[config.mk]
export PLATFORM = ihp-sg13g2
export DESIGN_NAME = multicycle_control
export DESIGN_NICKNAME = d
export VERILOG_FILES = /design/src/rtl/multicycle_control.sv
export SDC_FILE = /design/constraint.sdc
export NUM_CORES = 1
export LEC_CHECK = 0
export ABC_AREA = 1
export BUFFER_PORTS_ARGS = -buffer_cell sg13g2_buf_2
export CELL_PAD_IN_SITES_DETAIL_PLACEMENT = 0
export CELL_PAD_IN_SITES_GLOBAL_PLACEMENT = 1
export CORE_AREA = 24 24 93 96
export DETAILED_ROUTE_END_ITERATION = 10
export DIE_AREA = 0 0 117 120
export HOLD_SLACK_MARGIN = 0.1
export PLACE_DENSITY = 0.87
export SLEW_MARGIN = 20
export SYNTH_ARGS = -nofsm -noshare
export SYNTH_HDL_FRONTEND = slang
export SYNTH_SLANG_ARGS = --single-unit
[constraint.sdc]
create_clock -name clk -period 1.6 [get_ports clk]
set_input_delay 0.16 -clock clk [delete_from_list [all_inputs] [get_ports clk]]
set_output_delay 0.16 -clock clk [all_outputs]
set_load 0.05 [all_outputs]
[src/rtl/multicycle_control.sv]
`default_nettype none
// ============================================================================
//  Module      : multicycle_control
//  Description : Moore control FSM for a multicycle MIPS-subset datapath.
//                Sequences fetch/decode/execute/writeback, waits on memory
//                handshakes and traps unsupported encodings into a sticky
//                ILLEGAL state.
//  Revision    : 1.0 - initial release
// ============================================================================
module multicycle_control (
    input  logic        clk,
    input  logic        reset,
    input  logic [31:0] instr,
    input  logic        zero,
    input  logic        neg,
    input  logic        mem_ready,
    output logic        memread,
    output logic        memwrite,
    output logic        iord,
    output logic        irwrite,
    output logic        pcwrite,
    output logic [1:0]  pcsrc,
    output logic        regwrite,
    output logic        regdst,
    output logic        memtoreg,
    output logic        alusrca,
    output logic [1:0]  alusrcb,
    output logic [2:0]  alucontrol,
    output logic        instr_done,
    output logic        illegal,
    output logic [3:0]  state
);

    typedef enum logic [3:0] {
        S_FETCH   = 4'd0,
        S_DECODE  = 4'd1,
        S_MEMADR  = 4'd2,
        S_MEMRD   = 4'd3,
        S_MEMWB   = 4'd4,
        S_MEMWR   = 4'd5,
        S_EXEC_R  = 4'd6,
        S_RWB     = 4'd7,
        S_EXEC_I  = 4'd8,
        S_IWB     = 4'd9,
        S_BRANCH  = 4'd10,
        S_JUMP    = 4'd11,
        S_ILLEGAL = 4'd15
    } state_t;

    state_t      state_q, state_d;
    // run_q marks that reset=1 has been sampled at least once, so the first
    // real FETCH cycle starts one cycle after release.
    logic        run_q, run_d;

    logic [5:0]  w_op;
    logic [5:0]  w_funct;
    logic        w_active;
    logic        w_funct_ok;
    logic [2:0]  w_r_alu;
    logic        w_memread, w_memwrite, w_irwrite, w_pcwrite;
    logic        w_regwrite, w_done, w_illegal;
    logic        w_unused_bits;

    assign w_op          = instr[31:26];
    assign w_funct       = instr[5:0];
    assign w_active      = reset & run_q;
    assign w_unused_bits = ^instr[25:6];

    // R-type function decode: ALU code and legality
    always_comb begin
        w_r_alu    = 3'b010;
        w_funct_ok = 1'b1;
        case (w_funct)
            6'b100001: w_r_alu = 3'b101;
            6'b100011: w_r_alu = 3'b001;
            6'b100100: w_r_alu = 3'b111;
            6'b100101: w_r_alu = 3'b110;
            6'b101011: w_r_alu = 3'b000;
            default:   w_funct_ok = 1'b0;
        endcase
    end

    // State register and reset-release tracker
    always_ff @(posedge clk) begin
        if (!reset) begin
            state_q <= S_FETCH;
            run_q   <= 1'b0;
        end else begin
            state_q <= state_d;
            run_q   <= run_d;
        end
    end

    // Next-state logic and per-state Moore outputs
    always_comb begin
        state_d    = state_q;
        run_d      = 1'b1;
        w_memread  = 1'b0;
        w_memwrite = 1'b0;
        iord       = 1'b0;
        w_irwrite  = 1'b0;
        w_pcwrite  = 1'b0;
        pcsrc      = 2'b00;
        w_regwrite = 1'b0;
        regdst     = 1'b0;
        memtoreg   = 1'b0;
        alusrca    = 1'b0;
        alusrcb    = 2'b00;
        alucontrol = 3'b000;
        w_done     = 1'b0;
        w_illegal  = 1'b0;
        case (state_q)
            S_FETCH: begin
                w_memread  = 1'b1;
                alusrcb    = 2'b01;
                alucontrol = 3'b101;
                w_irwrite  = mem_ready;
                w_pcwrite  = mem_ready;
                if (mem_ready) state_d = S_DECODE;
            end
            S_DECODE: begin
                alusrcb    = 2'b11;
                alucontrol = 3'b101;
                case (w_op)
                    6'b100011, 6'b101011:            state_d = S_MEMADR;
                    6'b000000:                       state_d = S_EXEC_R;
                    6'b001001, 6'b001101, 6'b001111: state_d = S_EXEC_I;
                    6'b000100, 6'b000001:            state_d = S_BRANCH;
                    6'b000010:                       state_d = S_JUMP;
                    default:                         state_d = S_ILLEGAL;
                endcase
            end
            S_MEMADR: begin
                alusrca    = 1'b1;
                alusrcb    = 2'b10;
                alucontrol = 3'b101;
                state_d    = w_op[3] ? S_MEMWR : S_MEMRD;
            end
            S_MEMRD: begin
                w_memread = 1'b1;
                iord      = 1'b1;
                if (mem_ready) state_d = S_MEMWB;
            end
            S_MEMWB: begin
                w_regwrite = 1'b1;
                memtoreg   = 1'b1;
                w_done     = 1'b1;
                state_d    = S_FETCH;
            end
            S_MEMWR: begin
                w_memwrite = 1'b1;
                iord       = 1'b1;
                w_done     = mem_ready;
                if (mem_ready) state_d = S_FETCH;
            end
            S_EXEC_R: begin
                alusrca    = 1'b1;
                alucontrol = w_r_alu;
                state_d    = w_funct_ok ? S_RWB : S_ILLEGAL;
            end
            S_RWB: begin
                w_regwrite = 1'b1;
                regdst     = 1'b1;
                w_done     = 1'b1;
                state_d    = S_FETCH;
            end
            S_EXEC_I: begin
                alusrca = 1'b1;
                alusrcb = 2'b10;
                case (w_op)
                    6'b001001: alucontrol = 3'b101;
                    6'b001101: alucontrol = 3'b110;
                    6'b001111: alucontrol = 3'b011;
                    default:   alucontrol = 3'b010;
                endcase
                state_d = S_IWB;
            end
            S_IWB: begin
                w_regwrite = 1'b1;
                w_done     = 1'b1;
                state_d    = S_FETCH;
            end
            S_BRANCH: begin
                alusrca    = 1'b1;
                alucontrol = 3'b001;
                pcsrc      = 2'b01;
                w_pcwrite  = (w_op == 6'b000100) ? zero : neg;
                w_done     = 1'b1;
                state_d    = S_FETCH;
            end
            S_JUMP: begin
                pcsrc     = 2'b10;
                w_pcwrite = 1'b1;
                w_done    = 1'b1;
                state_d   = S_FETCH;
            end
            default: begin
                // ILLEGAL and unreachable codes trap until reset
                w_illegal = 1'b1;
                state_d   = S_ILLEGAL;
            end
        endcase
        if (!run_q) state_d = S_FETCH;
    end

    // Side-effecting outputs are suppressed during and just after reset
    always_comb begin
        memread    = w_memread  & w_active;
        memwrite   = w_memwrite & w_active;
        irwrite    = w_irwrite  & w_active;
        pcwrite    = w_pcwrite  & w_active;
        regwrite   = w_regwrite & w_active;
        instr_done = w_done     & w_active;
        illegal    = w_illegal  & w_active;
        state      = state_q;
    end

endmodule
`default_nettype wire

# == Yosys cells after proc, flatten, opt, wreduce, memory -nomap -nowiden ==
# Index checks and enable logic that the tools add are counted.
# classes
n_eq_ne,27
n_mux,26
bitwise,8
n_reduce_logical,16
# op_table
op,count
$eq A6 B6 Y1 const B,7
$pmux W4 S8,1
$pmux W4 S5,1
$eq A6 B4 Y1 const B,3
$eq A4 B3 Y1 const B,4
$eq A4 B4 Y1 const B,4
$mux W4,4
$pmux W3 S5,1
$mux W1,12
$pmux W3 S4,1
$reduce_or A12 Y1,1
$reduce_or A2 Y1,5
$reduce_or A5 Y1,2
$pmux W3 S3,1
$reduce_or A3 Y1,3
$and A1 B1 Y1,8
$eq A4 B2 Y1 const B,2
$eq A6 B1 Y1 const B,1
$eq A6 B2 Y1 const B,1
$eq A6 B3 Y1 const B,1
$logic_not A6 Y1,1
$ne A2 B2 Y1 const B,3
$pmux W2 S3,1
$eq A4 B1 Y1 const B,1
other kinds (8),8
# word_totals
reg_bits,5
input_bits,37
output_inout_bits,22

# == Depth between registers and ports, before layout ==
# Gate-level depths: netlist of run 1.
# logic_depth
word_depth,5
mapped_depth,9
ltp_nobuf,9

# == Worst setup path before layout of run 1 ==
# Ideal clock, no wire load.
# synth_timing
kind,register to output
start,"reg state_q[2], in the netlist state[2]"
end,out instr_done
arrival_ps,1469
setup_slack_ps,-29
path_stages_with_launch,9
cell_sequence,dfrbpq_1 > inv_1 > nor2_1 > inv_1 > nor2_1 > a21oi_1 > nand2_1 > nor3_1 > nor2_1
# synth_between
elab_chain_cells,4
word_cells_on_any_way,9
cone_classes,6 x eq/ne; 1 x mux; 1 x bitwise; 1 x reduce/logical
# synth_rtl
item,line,source
"start, declared",50,"state_t state_q, state_d;"
"start signal, assigned",89,state_q <= state_d;
$eq A4 B4 Y1 or $eq A4 B3 Y1 (tied branches),112,case (state_q)
$reduce_or A5 Y1 (no source line),-,
$pmux W1 S2 (*),112,
$and A1 B1 Y1 (*),213,instr_done = w_done & w_active;
"end, declared",29,"output logic instr_done,"
# Mark *: on every way between the ends. The rest lies on a longest branch, timed or not.

# == Final worst setup path of run 1 ==
# layout_timing
start,"reg state_q[2], in the netlist state[2]"
end,out alucontrol[1]
# layout_between
elab_chain_cells,3
word_cells_on_any_way,8
cone_classes,5 x eq/ne; 1 x mux; 2 x reduce/logical
# layout_rtl
item,line,source
$eq A4 B1 Y1 (tied with other cells),112,
$reduce_or A3 Y1 (no source line),-,
$pmux W3 S4 (*),112,
"end, declared",28,"output logic [2:0] alucontrol,"
# Marked as above.

==> results.yml, run 1 <==
run_status:
  status: "completed"
floorplan:
  taps: 0
  start_util: 0.304
  die_y_um: 120
  pin_count: 59
  die_x_um: 117
  dieArea_mm2: 0.0140
  rows: 18
  core-area_mm2: 0.00467
pwr:
  ir_worst_vdd_v: 0.00147
  p_sw_frac: 0.359
  switching_power_uw: 151
  pwr-share-comb: 0.402
  clockPowerShare: 0.162
  seqPwrFrac: 0.436
  p_int_uw: 269
  p_per_area_mw_per_mm2: 229
  leakagePower_uw: 0.177
  finalPower_uw: 420
critical_path:
  cp_max_fo: 6
  path_class: "reg -> out"
  crit_required_ns: 1.44
  critPathSlowestCell: "dfrbpq_1"
  crit_chain: "inv_1 -> nor2_1 -> inv_1 -> nor2_2 -> nand2_1 -> nor2_1 -> nand3b_1 -> buf_2"
  cp_top_family: "simple AND/OR/NAND/NOR gates"
  worstSetupEndpointType: "primary output"
  worstSetupStartpointType: "flip-flop"
  cp.arrival_ns: 1.16
  critical_path.max_stage_delay_ns: 0.24
  crit_buf_inv: 3
sta:
  finalHoldWorstSlack_ns: 0.117
  rsz0062_at_grt: "no"
  tightestPinTransition_ns: 0.200
  setup-violations-final: 0
  period_share: 0.825
  drv_fanout: 0
  fmax_ghz: 0.757
  fin_tns_setup_ns: 0
  finalCriticalPeriod_ns: 1.32
  slew_headroom: 0.920
  hold_viol: 0
  finalClockSkew_ns: 0.00113
  drv_slew: 0
finish:
  drive_gt1_frac: 0.259
  area_delta_synth_final_pct: 29.4
  final_nets: 239
  n_antenna_cell: 0
  multiInputGateArea_mm2: 0.00102
  fill_cells: 349
  ff_latch_area_um2: 245
detailed_routing:
  drc: 0
  detail_route.wl_per_cell_um: 18.4
  drt_iter0_markers: 28
  vias: 980
  postRouteAntennaNets: 0
  vias_per_cell: 4.88
  drt-total-wl_um: 3700
  drt_pass1_iterations: 4
clock_network:
  htreeDepth: 1
  cts_root_buf: "buf_2"
  clock_sinks: 5
  clk_pin_slew_ns: 0.04
  postCtsHoldBufs: 0
  cts_setup_buffers: 0
  post_cts_resized: 0
  ctsLongestPathBuffers: 2
  insertion_delay_ns: 0.14
  numCtsBuffers: 3
  cts_tree: "done"
global_route:
  overflow: 0
  grt_max_degree: 9
  antenna_found_initial: 0
  grt_pass1_wl_um: 5900
  first_global_vias: 1035
  global_route.usage.total: 0.0366
placed_design:
  post-dp-hpwl_um: 3300
  port-buffer-count: 38
  gp_congestion: 0.507
min_path:
  hold_path_class: "in -> reg"
synthesis:
  synth_cells: 154
  yosysMostFrequentCell: "nand2_1"
  netlist.area_leader.share: 0.179
  synth_commonest_cells: "35 x nand2_1, 33 x nor2_1, 23 x inv_1"
  ys.flop_type: "dfrbpq_1"
  ys_top_cells_by_area: "nand2_1 18%, dfrbpq_1 17%, nor2_1 17%"
  synth-seq-area-share: 0.172
  yosysTopAreaCell: "nand2_1"
  synthesis.area_mm2: 0.00142
  ys_types: 19
  ys_ff_latch: 5
  yosysWarnings: 1
  syn_avg_cell_area_um2: 9.23
job:
  drv_cap: 0
==> path summary, 6_finish.rpt <==
kind | from | endpoint | slack, ns | depth (start not counted)
worst max-delay path | state[2] | alucontrol[1] | 0.28 | 8
worst min-delay path | reset | run_q | 0.12 | 1
worst max register to register | state[1] | state[1] | 0.55 | 7
worst min register to register | run_q | state[1] | 0.34 | 2
==> layout make-up <==
type / instances / share of cell area
tie cells: 5 / 0.0197
repair buffers: 39 / 0.192
clock inverters: 1 / 0.00296
flip-flops and latches: 5 / 0.133
multi-input cells: 122 / 0.556
clock buffers: 3 / 0.0148
inverters: 26 / 0.0819
==> per-stage QoR <==
step	utilization	instance area [um^2]	setup slack [ns]	instances
4_1_cts	0.394	1840	0.261	201
3_3_place_gp	0.387	1810	0.405	197
6_report	0.394	1840	0.279	201
2_1_floorplan	-	1450	0.0316	158
3_5_place_dp	0.387	1810	0.422	197
5_1_grt	0.394	1840	0.105	201
==> power by group through the flow <==
| stage | logic [uW] | clock network (uW) | registers (uW) |
|---|---|---|---|
| finish | 169 | 67.9 | 183 |
| global placement | 171 | 0 | 185 |
| CTS | 171 | 69.7 | 183 |
| global route | 187 | 76.1 | 184 |
| detailed placement | 170 | 0 | 185 |
| floorplan | 106 | 0 | 193 |
==> layout by cell type, fill, tap and decap left out <==
| master | instances |
|---|---|
| nor2b_1 | 3 |
| nand3_1 | 15 |
| nand2b_1 | 4 |
| xnor2_1 | 1 |
| inv_4 | 1 |
| o21ai_1 | 7 |
| buf_2 | 41 |
| inv_1 | 24 |
| nor2_2 | 5 |
| nand2_2 | 2 |
| a21oi_1 | 10 |
| a21o_1 | 1 |
| nand2_1 | 35 |
| nand3b_1 | 2 |
| nor3_2 | 1 |
| tiehi | 5 |
| nor3_1 | 4 |
| nor2_1 | 32 |
| dfrbpq_1 | 5 |
| inv_2 | 2 |
| buf_1 | 1 |
==> layer usage <==
layer / global-route usage / vias up / wire length, um
Metal1: - / 576 / -
Metal2: 0.0877 / 402 / 1950
Metal3: 0.0621 / 2 / 1750
Metal4: 0 / 0 / 6
Metal5: 0 / - / 0
==> flip-flops by register name, indices dropped and copies added, names as in the netlist <==
register / flops
run_q: 1
state: 4
==> cell families (layout without fill, tap and decap cells) <==
kind of cell    count (synthesis)  count (layout)  share of synthesized area
buf+inv                        26              69                      0.106
flops                           5               5                      0.172
compound gates                 18              18                      0.117
other cells                     1               5                    0.00511
xor+xnor                        1               1                     0.0102
simple gates                  103             103                      0.589
Note: power is estimated with default switching activity, not from simulation.
==> inputs of run 2 (changes only) <==
CORE_AREA = 24 24 99 102   (was 24 24 93 96)
DIE_AREA = 0 0 123 126   (was 0 0 117 120)
PLACE_DENSITY = 0.78   (was 0.87)
clock period = 1.1 ns   (was 1.6 ns; I/O delays follow)
==> results.yml, run 2 (synthesized netlist as in run 1, its figures left out) <==
sta:
  hold_viol: 0
  fin_ws_ns: -0.00981
  tightestPinTransition_ns: 0.212
  drv_slew: 0
  period_share: 1.01
  setup-violations-final: 1
  rsz0062_at_grt: "yes"
  fmax_ghz: 0.901
  finalCriticalPeriod_ns: 1.11
  drv_fanout: 0
  slew_headroom: 0.915
  finalClockSkew_ns: 0.00173
floorplan:
  die_y_um: 126
  core-area_mm2: 0.00538
  pin_count: 59
  start_util: 0.264
  die_x_um: 123
  rows: 19
  taps: 0
  dieArea_mm2: 0.0155
detailed_routing:
  drc: 0
  drt-total-wl_um: 4440
  drt_pass1_iterations: 4
  wl_metal3_um: 1880
  wl_metal4_um: 11
  postRouteAntennaNets: 0
  drt_iter0_markers: 21
  vias_per_cell: 4.80
  metal2Wirelength_um: 2540
  detail_route.wl_per_cell_um: 19.5
  vias: 1090
pwr:
  finalPower_uw: 759
  ir_worst_vdd_v: 0.00396
  p_per_area_mw_per_mm2: 322
  leakagePower_uw: 0.200
finish:
  n_antenna_cell: 0
  final_cell_mix: "34 x buf_2, 28 x nand2_1, 22 x nor2_1"
  final_nets: 265
  layout_commonest_cell: "buf_2"
  final_util: 0.439
  drive_gt1_frac: 0.432
  largest_reg_flops: 4
  area_delta_synth_final_pct: 66.2
clock_network:
  cts_tree: "done"
  insertion_delay_ns: 0.16
  cts_root_buf: "buf_4"
  clk_pin_slew_ns: 0.03
  ctsLongestPathBuffers: 2
  htreeDepth: 1
  numCtsBuffers: 3
  clock_sinks: 5
critical_path:
  crit_required_ns: 0.99
  path_class: "reg -> out"
  cp.arrival_ns: 1.00
  worstSetupStartpointType: "flip-flop"
  cp_max_fo: 4
  worstSetupEndpointType: "primary output"
global_route:
  grt_max_degree: 8
  antenna_found_initial: 0
  overflow: 0
  first_global_vias: 1167
  grt_pass1_wl_um: 6990
  global_route.usage.total: 0.0388
placed_design:
  post-dp-hpwl_um: 3620
  port-buffer-count: 38
  gp_congestion: 0.559
job:
  drv_cap: 0
run_status:
  status: "complete, but fails checks"
  violations: "setup timing"
min_path:
  hold_path_class: "in -> reg"
run 2: cell count changes in the layout (fill, tap and decap cells not counted), sizes merged:
cell | previous run | this run
buf | 42 | 67
dlygate4sd3 | 0 | 1
run 2: path summary, 6_finish.rpt:
kind	startpoint	end	slack [ns]	depth (start not counted)
max	state[3]	alucontrol[2]	-0.01	8
min reg2reg	state[0]	state[0]	0.39	2
max reg2reg	state[3]	state[3]	0.08	11
min	reset	state[3]	0.23	3
run 2: cell type report:
class                      instances  area [um^2]
tie                                5         36.3
timing repair buffer              65          711
fill                             371         3020
inverter                          26          165
clock buffer                       3         43.5
sequential                         5          252
multi-input combinational        122         1150
clock inverter                     1         5.44
run 2: per-stage QoR:
stage | setup WS [ns] | hold slack, ns | setup TNS, ns | instances | instance area, um^2
floorplan | -0.0759 | 0.142 | -0.393 | 158 | 1520
global placement | 0.0844 | 0.209 | 0 | 205 | 1930
detailed placement | 0.0930 | 0.211 | 0 | 205 | 1930
CTS | -0.0479 | 0.248 | -0.177 | 218 | 2140
global route | -0.0662 | 0.260 | -0.346 | 227 | 2360
finish | -0.00981 | 0.234 | -0.00981 | 227 | 2360
run 2: report_power, final:
part	switching [uW]	internal, uW	total [uW]
Sequential	9.84	260	270
Clock	49.8	102	152
Combinational	200	138	337
run 2: repair_timing:
item	CTS	global route
pin swaps	7	15
setup buffers	8	9
hold buffers	1	0
resized for setup	17	31
endpoints found under the hold margin	1	0
setup endpoints to repair	10	16
run 2: per-layer routing:
metal | up-vias | share of wire | track usage
Metal5 | - | 0 | 0
Metal4 | 0 | 0.0025 | 0
Metal3 | 2 | 0.42 | 0.0631
Metal2 | 465 | 0.57 | 0.0963
Metal1 | 623 | - | -
run 2: worst max-delay path, cell delays in order, from the launching register on:
cell      delay [ns]
dfrbpq_2        0.21
inv_2           0.04
nor2_2          0.08
inv_2           0.05
nor3_2          0.08
buf_2           0.12
a21oi_2         0.06
o21ai_1         0.05
buf_4           0.15
==> inputs of run 3 (changes only) <==
clock period = 1 ns   (was 1.1 ns; I/O delays follow)
==> results.yml, run 3 (synthesized netlist as in run 1, its figures left out) <==
run_status:
  status: "complete, but fails checks"
  violations: "setup timing"
global_route:
  global_route.usage.total: 0.0405
  grt_pass1_wl_um: 7190
  first_global_vias: 1210
  antenna_found_initial: 0
  overflow: 0
  grt_max_degree: 8
clock_network:
  clk_pin_slew_ns: 0.03
  clock_sinks: 5
  insertion_delay_ns: 0.16
  ctsLongestPathBuffers: 2
  cts_tree: "done"
  htreeDepth: 1
  numCtsBuffers: 3
  cts_root_buf: "buf_4"
detailed_routing:
  detail_route.wl_per_cell_um: 20.3
  postRouteAntennaNets: 0
  vias: 1185
  drt_iter0_markers: 73
  drt-total-wl_um: 4870
  drt_pass1_iterations: 4
  drc: 0
  wl_metal3_um: 1960
  wl_metal4_um: 71
  vias_per_cell: 4.94
  metal2Wirelength_um: 2830
finish:
  fill_cells: 352
  layout_commonest_cell: "buf_2"
  final_util: 0.478
  largest_reg_flops: 4
  n_antenna_cell: 0
  area_delta_synth_final_pct: 81.0
  drive_gt1_frac: 0.454
  final_cell_mix: "32 x buf_2, 26 x buf_1, 24 x nand2_1"
  final_nets: 278
critical_path:
  worstSetupEndpointType: "primary output"
  crit_required_ns: 0.90
  worstSetupStartpointType: "flip-flop"
  cp.arrival_ns: 1.08
  cp_max_fo: 4
  rrSetupSlack_ns: -0.08
  path_class: "reg -> out"
sta:
  period_share: 1.18
  finalClockSkew_ns: 0.000223
  hold_viol: 0
  tightestPinTransition_ns: 0.181
  drv_fanout: 0
  setup-violations-final: 15
  drv_slew: 0
  fin_ws_ns: -0.183
  slew_headroom: 0.928
  rsz0062_at_grt: "yes"
  fmax_ghz: 0.845
  finalCriticalPeriod_ns: 1.18
  finalHoldWorstSlack_ns: 0.288
  fin_tns_setup_ns: -1.46
pwr:
  pwr-share-comb: 0.464
  clockPowerShare: 0.192
  seqPwrFrac: 0.345
  leakagePower_uw: 0.192
  ir_worst_vdd_v: 0.00639
  p_int_uw: 563
  finalPower_uw: 856
  switching_power_uw: 293
  p_per_area_mw_per_mm2: 333
  p_sw_frac: 0.342
placed_design:
  post-dp-hpwl_um: 3690
  port-buffer-count: 38
  gp_congestion: 0.562
floorplan:
  rows: 19
  die_x_um: 123
  pin_count: 59
  core-area_mm2: 0.00538
  die_y_um: 126
  dieArea_mm2: 0.0155
  start_util: 0.264
  taps: 0
job:
  drv_cap: 0
min_path:
  hold_path_class: "in -> reg"
==> run 3: cell types whose count changed in the layout (fill, tap and decap cells not counted), sizes merged <==
cell,previous run,this run
buf,67,80
==> run 3: timing repair <==
| action | in CTS | in global routing |
|---|---|---|
| hold endpoints to repair | 1 | 0 |
| gates resized for setup | 46 | 24 |
| pin swaps | 11 | 19 |
| gates cloned | 0 | 0 |
| setup buffers | 16 | 9 |
| hold buffers | 1 | 0 |
| endpoints found under the setup margin | 13 | 20 |
==> run 3: final timing paths <==
| path | startpoint | end | depth (start not counted) |
|---|---|---|---|
| max | state[2] | irwrite | 8 |
| min | reset | state[3] | 4 |
| max reg2reg | state[2] | state[2] | 10 |
| min reg2reg | run_q | state[3] | 3 |
==> run 3: layer usage <==
layer   GRT usage  up-vias  share of wire
Metal4    0.00120        0          0.015
Metal1          -      652              -
Metal5          0        -              0
Metal3     0.0618       14           0.40
Metal2      0.105      519           0.58
==> run 3: critical path, cell delays in order (launching register included) <==
cell and delay, ns:
dfrbpq_2 0.20, buf_1 0.08, nor2_2 0.08, inv_2 0.05
nor2_2 0.09, nand2_2 0.08, buf_4 0.10, nor3_2 0.13
buf_8 0.12
==> run 3: area by class of cell <==
cell class              instances  area (um^2)  share of cell area
flip-flops and latches          5          252              0.0981
repair buffers                 78          907               0.353
inverters                      26          160              0.0621
clock buffers                   3         43.5              0.0169
tie cells                       5         36.3              0.0141
clock inverters                 1         5.44             0.00212
multi-input cells             122         1170               0.454
==> run 3: power by group through the flow <==
stage                     clock [uW]  sequential (uW)  combinational [uW]
after floorplan                    0              312                 180
final                            164              295                 397
after global routing             174              296                 428
after CTS                        166              295                 366
after global placement             0              297                 298
after detailed placement           0              296                 299
==> run 3: metrics by stage <==
step / std cells / setup slack [ns] / cell area (um^2)
finish: 240 / -0.183 / 2570
global route: 240 / -0.226 / 2570
CTS: 232 / -0.113 / 2400
detailed placement: 212 / 0.0128 / 1980
global placement: 212 / -0.0114 / 1980
floorplan: 158 / -0.166 / 1520
